--- src/rtl/fetch_ctrl.sv ---
// fetch_ctrl: instruction fetch sequencer.
//
// Walks each fetch through IDLE -> REQ -> (WAIT)* -> LOAD -> HOLD. It latches
// the fetch address and holds a memory read request until the memory
// acknowledges. It then pulses the instruction-register load and PC advance,
// and presents the instruction to decode until decode accepts it.
//
// Build option: define FETCH_TIMEOUT_EN to bound the memory wait. After
// TIMEOUT_CYCLES cycles in REQ/WAIT with no mem_ack, the read is abandoned and
// the sticky fetch_err flag is raised. The controller then stays in IDLE until
// reset. Without the macro, fetch_err is tied low and a read may wait forever.
//
// Handshake (decode side): an instruction transfers on a rising edge where
// instr_valid and dec_ready are both 1. instr_valid stays 1 until that edge
// and does not depend combinationally on dec_ready. dec_ready is ignored
// while instr_valid is 0.

module fetch_ctrl #(
    parameter int ADDR_W         = 32,
    parameter int CNT_W          = 16,
    parameter int TIMEOUT_CYCLES = 255
) (
    input  logic              clk,
    input  logic              reset,
    input  logic              stall,
    input  logic [ADDR_W-1:0] pc_in,
    output logic              mem_req,
    output logic [ADDR_W-1:0] mem_addr,
    input  logic              mem_ack,
    output logic              ir_load,
    output logic              pc_inc,
    output logic              instr_valid,
    input  logic              dec_ready,
    output logic [CNT_W-1:0]  fetch_cnt,
    output logic              fetch_err
);

    typedef enum logic [2:0] {
        S_IDLE = 3'd0,
        S_REQ  = 3'd1,
        S_WAIT = 3'd2,
        S_LOAD = 3'd3,
        S_HOLD = 3'd4
    } state_t;

    state_t state;

    // A zero-cycle memory-wait limit would abandon every read before it can
    // be acknowledged, so reject it when the design is built.
    if (TIMEOUT_CYCLES < 1) begin : g_bad_timeout
        $error("fetch_ctrl: TIMEOUT_CYCLES must be at least 1");
    end

    // launch_ok gates every new fetch. Once a read has timed out, no further
    // fetch may start until reset.
    logic launch_ok;

`ifdef FETCH_TIMEOUT_EN
    // wait_cnt only needs to hold values 0 .. TIMEOUT_CYCLES-1.
    localparam int WAIT_W = (TIMEOUT_CYCLES < 2) ? 1 : $clog2(TIMEOUT_CYCLES + 1);

    logic [WAIT_W-1:0] wait_cnt;
    logic              timeout_hit;

    // Flag the cycle that would be the TIMEOUT_CYCLES-th unacknowledged cycle.
    assign timeout_hit = (int'(wait_cnt) + 1) >= TIMEOUT_CYCLES;
    assign launch_ok   = ~fetch_err;
`else
    assign launch_ok   = 1'b1;
    assign fetch_err   = 1'b0;
`endif

    // Main sequencer. All outputs are registered and decoded from the state
    // being entered, so each output is valid for the whole cycle of its state.
    always_ff @(posedge clk) begin
        if (reset) begin
            state       <= S_IDLE;
            mem_req     <= 1'b0;
            ir_load     <= 1'b0;
            pc_inc      <= 1'b0;
            instr_valid <= 1'b0;
            mem_addr    <= '0;
            fetch_cnt   <= '0;
`ifdef FETCH_TIMEOUT_EN
            fetch_err   <= 1'b0;
            wait_cnt    <= '0;
`endif
        end else begin
            // ir_load and pc_inc are single-cycle pulses, asserted only on
            // entry to LOAD.
            ir_load <= 1'b0;
            pc_inc  <= 1'b0;

            case (state)
                S_IDLE: begin
                    // mem_ack and dec_ready have no meaning here. Only stall
                    // (and a latched error) decide whether to start a fetch.
                    if (!stall && launch_ok) begin
                        state    <= S_REQ;
                        mem_req  <= 1'b1;
                        mem_addr <= pc_in;
`ifdef FETCH_TIMEOUT_EN
                        wait_cnt <= '0;
`endif
                    end
                end

                S_REQ, S_WAIT: begin
                    // The read is outstanding. stall cannot cancel it.
                    // mem_addr holds the address latched at launch.
                    if (mem_ack) begin
                        state     <= S_LOAD;
                        mem_req   <= 1'b0;
                        ir_load   <= 1'b1;
                        pc_inc    <= 1'b1;
                        fetch_cnt <= fetch_cnt + 1'b1;
`ifdef FETCH_TIMEOUT_EN
                    end else if (timeout_hit) begin
                        state     <= S_IDLE;
                        mem_req   <= 1'b0;
                        fetch_err <= 1'b1;
`endif
                    end else begin
                        state     <= S_WAIT;
`ifdef FETCH_TIMEOUT_EN
                        wait_cnt  <= wait_cnt + 1'b1;
`endif
                    end
                end

                S_LOAD: begin
                    // The instruction register captures the data this cycle.
                    // From the next cycle it is offered to decode.
                    state       <= S_HOLD;
                    instr_valid <= 1'b1;
                end

                S_HOLD: begin
                    // Hold the instruction until decode takes it. Only then
                    // does stall decide between idling and fetching again.
                    if (dec_ready) begin
                        instr_valid <= 1'b0;
                        if (stall) begin
                            state    <= S_IDLE;
                        end else begin
                            state    <= S_REQ;
                            mem_req  <= 1'b1;
                            mem_addr <= pc_in;
`ifdef FETCH_TIMEOUT_EN
                            wait_cnt <= '0;
`endif
                        end
                    end
                end

                default: begin
                    state       <= S_IDLE;
                    mem_req     <= 1'b0;
                    instr_valid <= 1'b0;
                end
            endcase
        end
    end

endmodule

--- config.mk ---
export PLATFORM = asap7
export DESIGN_NAME = fetch_ctrl
export DESIGN_NICKNAME = d
export VERILOG_FILES = /design/src/rtl/fetch_ctrl.sv
export SDC_FILE = /design/constraint.sdc
export NUM_CORES = 1
export LEC_CHECK = 0
export ABC_AREA = 0
export BUFFER_PORTS_ARGS = -buffer_cell BUFx2_ASAP7_75t_R
export CAP_MARGIN = 20
export CORE_MARGIN = 1.2
export CORE_UTILIZATION = 47
export CORNER = BC
export CTS_BUF_LIST = BUFx16f_ASAP7_75t_R
export DETAILED_ROUTE_END_ITERATION = 12
export PLACE_DENSITY = 0.8
export SYNTH_ARGS = -nofsm -noshare
export SYNTH_HDL_FRONTEND = slang
export SYNTH_SLANG_ARGS = --single-unit
export TNS_END_PERCENT = 1
--- constraint.sdc ---
# times in ps, capacitances in fF
create_clock -name clk -period 200 [get_ports clk]
set_clock_uncertainty 20 [all_clocks]
set_input_delay 40 -clock clk [delete_from_list [all_inputs] [get_ports clk]]
set_output_delay 40 -clock clk [all_outputs]
set_load 3 [all_outputs]
=== After elaboration in Yosys (flattened, before gate mapping) ===
Index checks and enable logic that the tools add are counted.

* Eq/ne operators: 7
* Multiplexer cells: 15
* Reductions and logical operators: 10
* Add/sub/neg operators: 1
* Bitwise logic cells: 3

{| class="wikitable"
|+ Operators with widths
! kind !! number
|-
| 2-to-1 mux 32 bit || 2
|-
| case mux 32 bit (2 select lines) || 1
|-
| adder 16 x 1 -> 16 bit (second input constant) || 1
|-
| case mux 3 bit (4 select lines) || 1
|-
| AND reduction 2 bit || 4
|-
| 2-to-1 mux 1 bit || 7
|-
| equality test 3 x 2 -> 1 bit (second input constant) || 2
|-
| 2-to-1 mux 3 bit || 2
|-
| != test 2 bit (second input constant) || 3
|-
| case mux 1 bit (4 select lines) || 1
|-
| OR reduction 2 bit || 2
|-
| equality test 3 x 1 -> 1 bit (second input constant) || 1
|-
| equality test 3 bit (second input constant) || 1
|-
| zero test 3 bit || 1
|-
| NOT 1 bit || 3
|-
| case mux 1 bit (3 select lines) || 1
|-
| AND reduction 3 bit || 1
|-
| OR reduction 3 bit || 1
|-
| nonzero test 2 bit || 1
|}

* Output and inout port bits: 53
* Bits in registers: 54

=== Logic depth before layout (Yosys ltp) ===
Gate-level depths: netlist of the first run.

* Word-level depth: 4
* Gate-level depth with buffers: 6

=== Least setup slack after synthesis of the first run ===
Ideal clock, no wire load.

* Kind: flip-flop to flip-flop
* From: reg fetch_cnt[3]
* To: reg fetch_cnt[15]
* Arrival: 173.5 ps
* Required time: 165.6 ps
* Setup slack: -7.9 ps
* Path buffers: 2
* Cell stages (with the launch flop): 7
* Library setup time: 14.4 ps
* Cells stage by stage: DFFHQNx1 BUFx6f OR5x1 OR4x1 BUFx6f OR4x1 OAI21x1

* Word-level cells in the longest chain between the ends: 1

{| class="wikitable"
|+ RTL lines
! what !! RTL line !! RTL
|-
| from (decl) || 34 || <nowiki>output logic [CNT_W-1:0] fetch_cnt,</nowiki>
|-
| from (signal assigned) || 116 || <nowiki>fetch_cnt <= fetch_cnt + 1'b1;</nowiki>
|-
| adder 16 x 1 -> 16 bit || 116 ||
|}

Every way passes these cells.
A chain may end at the register's enable or synchronous reset.

=== Final worst setup path of the first run ===
* From: reg fetch_cnt[0]
* To: reg fetch_cnt[15]

The elaborated chain is that of the path after synthesis.

==> results of run 1 <==
==> registers in the layout, indices dropped and copies added, names as in the netlist <==
register     flops
mem_req          1
instr_valid      1
pc_inc           1
state            3
mem_addr        32
fetch_cnt       16
==> through the flow <==
| stage | cells | utilization (%) | hold WS, ps |
|---|---|---|---|
| global route | 440 | 64.5 | 6.75 |
| floorplan | 272 | - | 19.0 |
| detailed placement | 431 | 61.9 | 21.0 |
| finish | 440 | 64.5 | 8.01 |
| global placement | 431 | 61.9 | 20.5 |
| CTS | 439 | 64.4 | 7.71 |
==> cell type report <==
type | count | area (sq um)
clock buffers | 5 | 1.60
well taps | 62 | 1.81
inverters | 54 | 2.36
flip-flops and latches | 54 | 15.8
tie cells | 1 | 0.0437
clock inverters | 3 | 0.160
multi-input cells | 145 | 15.3
repair buffers | 116 | 9.04
fillers | 421 | 25.3
==> how the worst min path moves through the flow <==
stage	endpoint	slack [ps]	cells past startpoint
global route	mem_addr[14]	7	2
finish	mem_addr[23]	8	2
global placement	mem_req	20	1
CTS	mem_addr[12]	8	2
detailed placement	mem_req	21	1
floorplan	mem_req	19	1
==> power groups by stage <==
stage | logic (uW) | clock network, uW | registers [uW]
after floorplan | 224 | 0 | 532
after global placement | 321 | 0 | 531
after detailed placement | 323 | 0 | 532
after CTS | 325 | 388 | 522
after global routing | 342 | 397 | 523
final | 326 | 384 | 521
==> Yosys cell counts, types with 3 or more instances <==
| cell type | number | share of area, % |
|---|---|---|
| NOR3x1_ASAP7_75t_R | 6 | 2.8 |
| INVx1_ASAP7_75t_R | 54 | 6.8 |
| OR4x1_ASAP7_75t_R | 6 | 1.8 |
| BUFx2_ASAP7_75t_R | 14 | 2.9 |
| AOI21x1_ASAP7_75t_R | 3 | 1.0 |
| OA211x2_ASAP7_75t_R | 33 | 11 |
| OA21x2_ASAP7_75t_R | 3 | 0.88 |
| OR5x1_ASAP7_75t_R | 3 | 1.0 |
| OR3x1_ASAP7_75t_R | 11 | 2.8 |
| AND3x1_ASAP7_75t_R | 7 | 1.8 |
| OR2x2_ASAP7_75t_R | 7 | 1.8 |
| NOR2x1_ASAP7_75t_R | 4 | 1.0 |
| NAND2x1_ASAP7_75t_R | 40 | 10 |
| OAI21x1_ASAP7_75t_R | 8 | 2.7 |
| DFFHQNx1_ASAP7_75t_R | 54 | 45 |
==> kinds of logic after synthesis <==
| logic type | share of synthesized area (%) |
|---|---|
| AO/OA/AOI/OAI | 17.6 |
| buffers and inverters | 11.1 |
| AND/OR/NAND/NOR | 24.9 |
| other | 0.125 |
| adder cells (fa/ha/maj) | 0.375 |
| flip-flops | 45.0 |
| XOR/XNOR | 0.917 |
==> timing repair <==
item	in CTS	in global routing
setup buffers	0	1
gates resized for setup	0	1
endpoints found under the setup margin	0	2
==> critical path, cell delays in order (launching register included) <==
cell	delay [ps]
DFFHQNx2_ASAP7_75t_R	44
OR5x1_ASAP7_75t_R	37
OR4x1_ASAP7_75t_R	29
BUFx6f_ASAP7_75t_R	18
OR4x1_ASAP7_75t_R	28
OAI21x1_ASAP7_75t_R	6
==> metal layers <==
metal | part of all wire (%) | track usage [%]
M2 | 40 | 16.5
M3 | 47 | 13.6
M4 | 8.8 | 2.48
M5 | 4.5 | 2.50
M6 | 0 | 0
M7 | 0 | 0
==> impl_metrics.py, run 1 <==
metrics = {
    "outcome": {
        "run_status": "finished, final reports clean",
    },
    "power": {
        "seq_power_share_pct": 42.3,
        "clockPowerShare_pct": 31.2,
        "leakage_power_total_uw": 0.0295,
        "power.combinational.fraction_pct": 26.5,
        "p_switching_uw": 353,
        "switching_share_of_power_pct": 28.7,
        "p_int_uw": 877,
        "vdd_drop_max_uv": 8220,
        "power_density_mw_per_mm2": 26700,
        "power.total_uw": 1230,
    },
    "cells_and_area": {
        "fin_area_sq_um": 46.1,
        "fraction_of_final_layout_cells_sized_beyond_drive_strength_1_pct": 47.6,
        "most_frequent_standard_cell_in_the_layout_excluding_fill_and_tap_cells": "BUFx2_ASAP7_75t_R",
        "area.growth.synth_to_final_pct": 31.8,
        "diodes": 0,
        "leading_cell_types_in_the_layout_fill_and_taps_excluded": "88 x BUFx2_ASAP7_75t_R, 55 x INVx1_ASAP7_75t_R, 53 x DFFHQNx1_ASAP7_75t_R",
        "final_nets": 414,
    },
    "die": {
        "die_y_microns": 11.0,
        "dieArea_sq_um": 122,
        "die_boundary_width_microns": 11.0,
        "placement_rows": 31,
        "initial_util_pct": 49.0,
        "floorplan.core_area_sq_um": 71.4,
        "io-pin-count": 90,
    },
    "critical_path": {
        "crit_start": "fetch_cnt[0]",
        "timing.critical_path.from_type": "register",
        "crit_type": "reg2reg",
        "regToRegStartpoint": "fetch_cnt[0]",
        "r2r-end": "fetch_cnt[15]",
        "required_arrival_time_at_the_worst_endpoint_ps": 202,
        "end_kind": "register",
        "worst_ep_arrival_time_ps": 199,
        "regToRegSetupSlack_ps": 3,
        "worstSetupEndpoint": "fetch_cnt[15]",
        "worst-r2r-cell-count": 5,
        "critPathMaxFanout": 11,
    },
    "sta": {
        "fin_crit_sh_pct": 98.7,
        "final-max-slew-violation-count": 0,
        "worst_slack_ps": 2.68,
        "setup_violators_final": 0,
        "final_hold_viol_count": 0,
        "period_minus_slack_ps": 197,
        "fmax_mhz": 5070,
        "final.setup.tns_ps": 0,
        "timing.max_slew.rel_slack_pct": 84.6,
        "tightestPinTransition_ps": 49.2,
    },
    "grt": {
        "first_global_vias": 2509,
        "grt_first_pass_wirelength_mm": 1.15,
        "global_route.usage.total_pct": 7.17,
        "grt_overflow": 0,
        "grt_max_degree": 20,
    },
    "clock_tree": {
        "post_cts_hold_buffer_count": 0,
        "cts_tree": "built",
        "cts_inserted_buffers": 5,
        "cts_buffer_depth": 2,
        "worst_setup_hold_path_clk_slew_ps": 10,
        "cts-root-buf": "BUFx16f_ASAP7_75t_R",
        "cts.sink_count": 54,
        "source_to_sink_clock_delay_at_the_later_pin_of_the_worst_skew_pair_ps": 33,
        "cts_max_level": 2,
    },
    "synthesis": {
        "postSynth.asyncResetShare_pct": 0,
        "synth_ff_type": "DFFHQNx1_ASAP7_75t_R",
        "synth.yosys.seq_area_share_pct": 45.0,
        "postSynthCellCount": 272,
        "synth.net_count": 309,
        "synth-warning-count": 1,
        "syn_avg_cell_area_sq_um": 0.129,
        "synth.cell_area_sq_um": 35.0,
        "seq_cells_post_synth": 54,
        "synth_cell_types": 29,
    },
    "drt": {
        "pre_antenna_drt_iters": 2,
        "detail_route.wl_per_cell_microns": 1.62,
        "drc": 0,
        "routedLengthm2_microns": 284,
        "antenna_violating_nets_post_route": 0,
        "wl_m3_microns": 333,
        "number_of_vias_per_cell_after_detailed_routing": 6.02,
        "detail_route.wirelength_microns": 714,
        "routed-wl-m4_microns": 63,
        "vias": 2650,
        "detail_route.iter0.violations": 72,
    },
    "placement": {
        "detailedPlace.worstSlack_ps": 3.69,
        "post_dp_cell_area_sq_um": 44.2,
        "dpl.hpwl_microns": 548,
        "finalWeightedCongestion": 0.520,
        "port_buffers": 88,
    },
    "min_path": {
        "hold_path.startpoint": "pc_in[23]",
        "holdCritPathClass": "in2reg",
    },
    "flow_run": {
        "timing.max_cap.violations": 0,
    },
}
(Power assumes the default switching activity.)
==> run 2: changes to the inputs <==
CORE_UTILIZATION = 23   (was 47)
PLACE_DENSITY = 0.47   (was 0.8)
==> run 2 against run 1 <==
  * Die area up 79%
  * Largest cell class unchanged
  * Final cell count up 6.1%
  * Via count down 2.2%
==> impl_metrics.py, run 2 (synthesized netlist as in run 1, its figures left out) <==
metrics = {
    "die": {
        "io-pin-count": 90,
        "floorplan.core_area_sq_um": 149,
        "placement_rows": 45,
        "die_boundary_width_microns": 14.7,
        "dieArea_sq_um": 217,
        "initial_util_pct": 23.5,
        "die_y_microns": 14.7,
    },
    "clock_tree": {
        "cts_max_level": 2,
        "cts.sink_count": 54,
        "cts_inserted_buffers": 5,
        "cts_buffer_depth": 2,
        "post_cts.resized_instances": 0,
        "post_cts_hold_buffer_count": 0,
        "source_to_sink_clock_delay_at_the_later_pin_of_the_worst_skew_pair_ps": 34,
        "cts_setup_buffers": 0,
        "cts_tree": "built",
        "cts-root-buf": "BUFx16f_ASAP7_75t_R",
        "worst_setup_hold_path_clk_slew_ps": 12,
    },
    "critical_path": {
        "cp_buf_inv_count": 1,
        "crit_family": "simple AND/OR/NAND/NOR gates",
        "slowest_stage": "DFFHQNx1_ASAP7_75t_R",
        "r2r-end": "fetch_cnt[11]",
        "critPathMaxFanout": 8,
        "crit_type": "reg2reg",
        "regToRegSetupSlack_ps": 9,
        "end_kind": "register",
        "regToRegStartpoint": "fetch_cnt[1]",
        "worst_ep_arrival_time_ps": 197,
        "crit_start": "fetch_cnt[1]",
        "worst-r2r-cell-count": 5,
        "required_arrival_time_at_the_worst_endpoint_ps": 206,
        "timing.critical_path.from_type": "register",
        "critical-path-max-stage-delay_ps": 45,
        "worstPathCellList": "OR5x1 -> OR4x1 -> BUFx6f -> OAI21x1 -> AND3x2",
    },
    "drt": {
        "detail_route.iter0.violations": 92,
        "detail_route.wl_per_cell_microns": 1.62,
        "antenna_violating_nets_post_route": 0,
        "number_of_vias_per_cell_after_detailed_routing": 5.55,
        "pre_antenna_drt_iters": 3,
        "detail_route.wirelength_microns": 756,
        "drc": 0,
        "vias": 2591,
    },
    "power": {
        "power_density_mw_per_mm2": 26300,
        "leakage_power_total_uw": 0.0295,
        "vdd_drop_max_uv": 5890,
    },
    "cells_and_area": {
        "area.growth.synth_to_final_pct": 34.1,
        "fraction_of_final_layout_cells_sized_beyond_drive_strength_1_pct": 47.2,
        "most_frequent_standard_cell_in_the_layout_excluding_fill_and_tap_cells": "BUFx2_ASAP7_75t_R",
        "leading_cell_types_in_the_layout_fill_and_taps_excluded": "88 x BUFx2_ASAP7_75t_R, 56 x INVx1_ASAP7_75t_R, 53 x DFFHQNx1_ASAP7_75t_R",
        "final_nets": 413,
        "final_core_util_pct": 31.5,
        "regMostFlops": "mem_addr",
        "nFillCells": 738,
        "reg_top3": "mem_addr: 32 flops, fetch_cnt: 16 flops, state: 3 flops",
        "diodes": 0,
        "largest_register_ff_count": 32,
    },
    "sta": {
        "timing.max_slew.rel_slack_pct": 82.2,
        "fmax_mhz": 5220,
        "setup_violators_final": 0,
        "period_minus_slack_ps": 191,
        "final-max-slew-violation-count": 0,
        "final_hold_viol_count": 0,
        "fin_crit_sh_pct": 95.7,
        "fin_hold_ws_ps": 5.77,
        "grt_setup_unrepaired": "no",
        "tightestPinTransition_ps": 57.1,
    },
    "grt": {
        "grt_first_pass_wirelength_mm": 1.20,
        "grt_max_degree": 35,
        "first_global_vias": 2524,
        "grt_overflow": 0,
        "global_route.usage.total_pct": 4.41,
    },
    "min_path": {
        "hold_path.startpoint": "pc_in[13]",
        "min_delay_worst_endpoint": "mem_addr[13]",
        "holdCritPathClass": "in2reg",
        "holdPathStages": 2,
    },
    "placement": {
        "finalWeightedCongestion": 0.531,
        "port_buffers": 88,
        "dpl.hpwl_microns": 577,
    },
    "flow_run": {
        "timing.max_cap.violations": 0,
    },
    "outcome": {
        "run_status": "finished, final reports clean",
    },
}
==> run 2: worst max path at each step <==
stage,end,slack (ps),cells past startpoint
2_1_floorplan,fetch_cnt[15],-6,5
3_3_place_gp,fetch_cnt[12],2,5
3_5_place_dp,fetch_cnt[12],-0.1,5
4_1_cts,fetch_cnt[13],3,5
5_1_grt,fetch_cnt[13],2,5
6_report,fetch_cnt[11],9,5
==> run 2: per-stage QoR <==
| step | power [uW] | instances | setup slack [ps] | TNS (ps) | instance area, sq um |
|---|---|---|---|---|---|
| after floorplan | 757 | 272 | -5.93 | -102 | 35.0 |
| after global placement | 859 | 459 | 1.68 | 0 | 45.1 |
| after detailed placement | 859 | 459 | -0.147 | -0.147 | 45.1 |
| after CTS | 1250 | 467 | 2.62 | 0 | 46.9 |
| after global routing | 1280 | 467 | 1.94 | 0 | 46.9 |
| final | 1230 | 467 | 8.52 | 0 | 46.9 |
==> run 2: report_power, final <==
part | internal, uW | switching (uW) | total (uW)
clock network | 233 | 155 | 388
logic | 158 | 166 | 324
registers | 487 | 33.7 | 521
==> run 2: worst reg2reg max path, stage by stage (launching register included) <==
cell and delay (ps):
DFFHQNx1_ASAP7_75t_R 45, OR5x1_ASAP7_75t_R 36, OR4x1_ASAP7_75t_R 33, BUFx6f_ASAP7_75t_R 20, OAI21x1_ASAP7_75t_R 11, AND3x2_ASAP7_75t_R 20
==> run 2: layout make-up <==
class / instances / area [sq um] / area share (%)
clock inverter: 3 / 0.160 / 0.342
sequential: 54 / 15.8 / 33.6
tap: 90 / 2.62 / 5.60
multi-input combinational: 145 / 15.3 / 32.7
clock buffer: 5 / 1.60 / 3.42
tie: 1 / 0.0437 / 0.0933
inverter: 54 / 2.36 / 5.04
timing repair buffer: 115 / 9.01 / 19.2
==> run 2: metal layers <==
layer	track usage [%]	routed length, microns	up-vias
M6	0	0	0
M7	0	0	-
M1	-	-	1091
M4	2.33	78	54
M2	9.73	319	1304
M5	2.29	55	0
M3	7.49	304	142
==> run 3: changes to the inputs <==
REMOVE_ABC_BUFFERS = 1   (was not set)
==> run 3 against run 2 <==
  * Sequential cell count is the same
  * Global-route usage grew 0.14 points
  * Sequential power is essentially flat
  * Maximum frequency shrank 3.5%
  * Routed wire length shrank 0.13%
==> impl_metrics.py, run 3 (synthesized netlist as in run 1, its figures left out) <==
metrics = {
    "cells_and_area": {
        "fraction_of_final_layout_cells_sized_beyond_drive_strength_1_pct": 47.6,
        "largest_register_ff_count": 32,
        "area.growth.synth_to_final_pct": 35.7,
        "leading_cell_types_in_the_layout_fill_and_taps_excluded": "88 x BUFx2_ASAP7_75t_R, 55 x INVx1_ASAP7_75t_R, 54 x DFFHQNx1_ASAP7_75t_R",
        "most_frequent_standard_cell_in_the_layout_excluding_fill_and_tap_cells": "BUFx2_ASAP7_75t_R",
        "multiInputGateArea_sq_um": 15.3,
        "reg_top3": "mem_addr: 32 flops, fetch_cnt: 16 flops, state: 3 flops",
        "nFillCells": 711,
        "final_nets": 416,
        "finish.cell_count_without_fillers": 470,
        "diodes": 0,
        "regMostFlops": "mem_addr",
        "register_area_sq_um": 15.7,
    },
    "power": {
        "leakage_power_total_uw": 0.0301,
        "power_density_mw_per_mm2": 27200,
        "vdd_drop_max_uv": 7450,
        "power.total_uw": 1290,
    },
    "critical_path": {
        "crit_type": "reg2reg",
        "critPathMaxFanout": 6,
        "regToRegStartpoint": "fetch_cnt[4]",
        "worst_ep_arrival_time_ps": 200,
        "timing.critical_path.from_type": "register",
        "r2r-end": "fetch_cnt[9]",
        "regToRegSetupSlack_ps": 2,
        "required_arrival_time_at_the_worst_endpoint_ps": 202,
        "end_kind": "register",
        "worst-r2r-cell-count": 5,
    },
    "clock_tree": {
        "worst_setup_hold_path_clk_slew_ps": 11,
        "cts.sink_count": 54,
        "cts_max_level": 2,
        "cts-root-buf": "BUFx16f_ASAP7_75t_R",
        "source_to_sink_clock_delay_at_the_later_pin_of_the_worst_skew_pair_ps": 33,
        "cts_tree": "built",
        "cts_buffer_depth": 2,
        "cts_inserted_buffers": 5,
    },
    "die": {
        "dieArea_sq_um": 217,
        "die_boundary_width_microns": 14.7,
        "floorplan.core_area_sq_um": 149,
        "io-pin-count": 90,
        "die_y_microns": 14.7,
        "initial_util_pct": 23.5,
        "placement_rows": 45,
    },
    "drt": {
        "drc": 0,
        "wl_m3_microns": 317,
        "detail_route.wl_per_cell_microns": 1.61,
        "pre_antenna_drt_iters": 2,
        "detail_route.wirelength_microns": 755,
        "number_of_vias_per_cell_after_detailed_routing": 5.53,
        "routedLengthm2_microns": 306,
        "antenna_violating_nets_post_route": 0,
        "vias": 2598,
        "routed-wl-m4_microns": 92,
        "detail_route.iter0.violations": 43,
    },
    "grt": {
        "first_global_vias": 2709,
        "grt_first_pass_wirelength_mm": 1.24,
        "grt_overflow": 0,
        "global_route.usage.total_pct": 4.55,
        "grt_max_degree": 25,
    },
    "sta": {
        "period_minus_slack_ps": 198,
        "setup_violators_final": 0,
        "grt_setup_unrepaired": "yes",
        "tightestPinTransition_ps": 48.7,
        "final-max-slew-violation-count": 0,
        "fmax_mhz": 5040,
        "fin_crit_sh_pct": 99.2,
        "timing.max_slew.rel_slack_pct": 84.8,
        "fin_hold_ws_ps": 6.99,
        "final_hold_viol_count": 0,
        "worst_slack_ps": 1.66,
    },
    "outcome": {
        "run_status": "finished, final reports clean",
    },
    "flow_run": {
        "timing.max_cap.violations": 0,
    },
    "min_path": {
        "hold_path.startpoint": "pc_in[25]",
        "min_delay_worst_endpoint": "mem_addr[25]",
        "holdPathStages": 2,
        "holdCritPathClass": "in2reg",
    },
    "placement": {
        "dp_cells": 462,
        "finalWeightedCongestion": 0.522,
        "detailedPlace.worstSlack_ps": -0.474,
        "port_buffers": 88,
        "dpl.hpwl_microns": 594,
    },
}
-- run 3: changes by cell type in the layout (fill, tap and decap cells not counted), sizes merged --
cell / change
BUF: +4
INV: -1
-- run 3: critical path: stages, from the launching register on --
cell and delay [ps]:
DFFHQNx1_ASAP7_75t_R 40, BUFx3_ASAP7_75t_R 17, OR3x2_ASAP7_75t_R 23, OR4x2_ASAP7_75t_R 40
OR5x1_ASAP7_75t_R 38, OAI21x1_ASAP7_75t_R 7
-- run 3: final cells by class --
cell class	instances	area share, %
Tie cell	1	0.0922
Clock buffer	6	4.06
Clock inverter	2	0.246
Timing Repair Buffer	118	19.7
Inverter	54	4.98
Tap cell	90	5.53
Multi-Input combinational cell	145	32.3
Sequential cell	54	33.2
-- run 3: how the worst max path moves through the flow --
stage,from,end,slack [ps],depth (start not counted)
final,fetch_cnt[4],fetch_cnt[9],2,5
after global routing,state[0],mem_addr[24],-2,6
after CTS,fetch_cnt[4],fetch_cnt[9],2,5
after detailed placement,fetch_cnt[4],fetch_cnt[9],-0.5,5
after global placement,fetch_cnt[4],fetch_cnt[9],0.9,5
after floorplan,state[1],mem_addr[0],-103,3
-- run 3: repair_timing --
item                                   in CTS  in global routing
setup endpoints to repair                   1                 15
resized for setup                           1                  0
hold buffers                                0                  0
setup buffers                               0                  0
endpoints found under the hold margin       0                  0
-- run 3: metrics by stage --
stage          TNS (ps)  util (%)  instance area [sq um]
6_report              0      31.9                   47.5
5_1_grt           -13.1      31.9                   47.5
4_1_cts               0      31.9                   47.5
3_5_place_dp     -0.474      30.5                   45.4
3_3_place_gp          0      30.5                   45.4
2_1_floorplan     -3401         -                   33.4
-- run 3: power breakdown --
| group | internal [uW] | total, uW | switching [uW] |
|---|---|---|---|
| combinational | 163 | 330 | 167 |
| sequential | 486 | 522 | 35.3 |
| clock | 277 | 440 | 163 |
| total | 926 | 1290 | 365 |
-- run 3: layer usage --
layer	share of wire [%]	GRT usage [%]
M6	0	0
M4	12	3.32
M5	5.2	1.87
M7	0	0
M3	42	7.74
M2	41	9.61
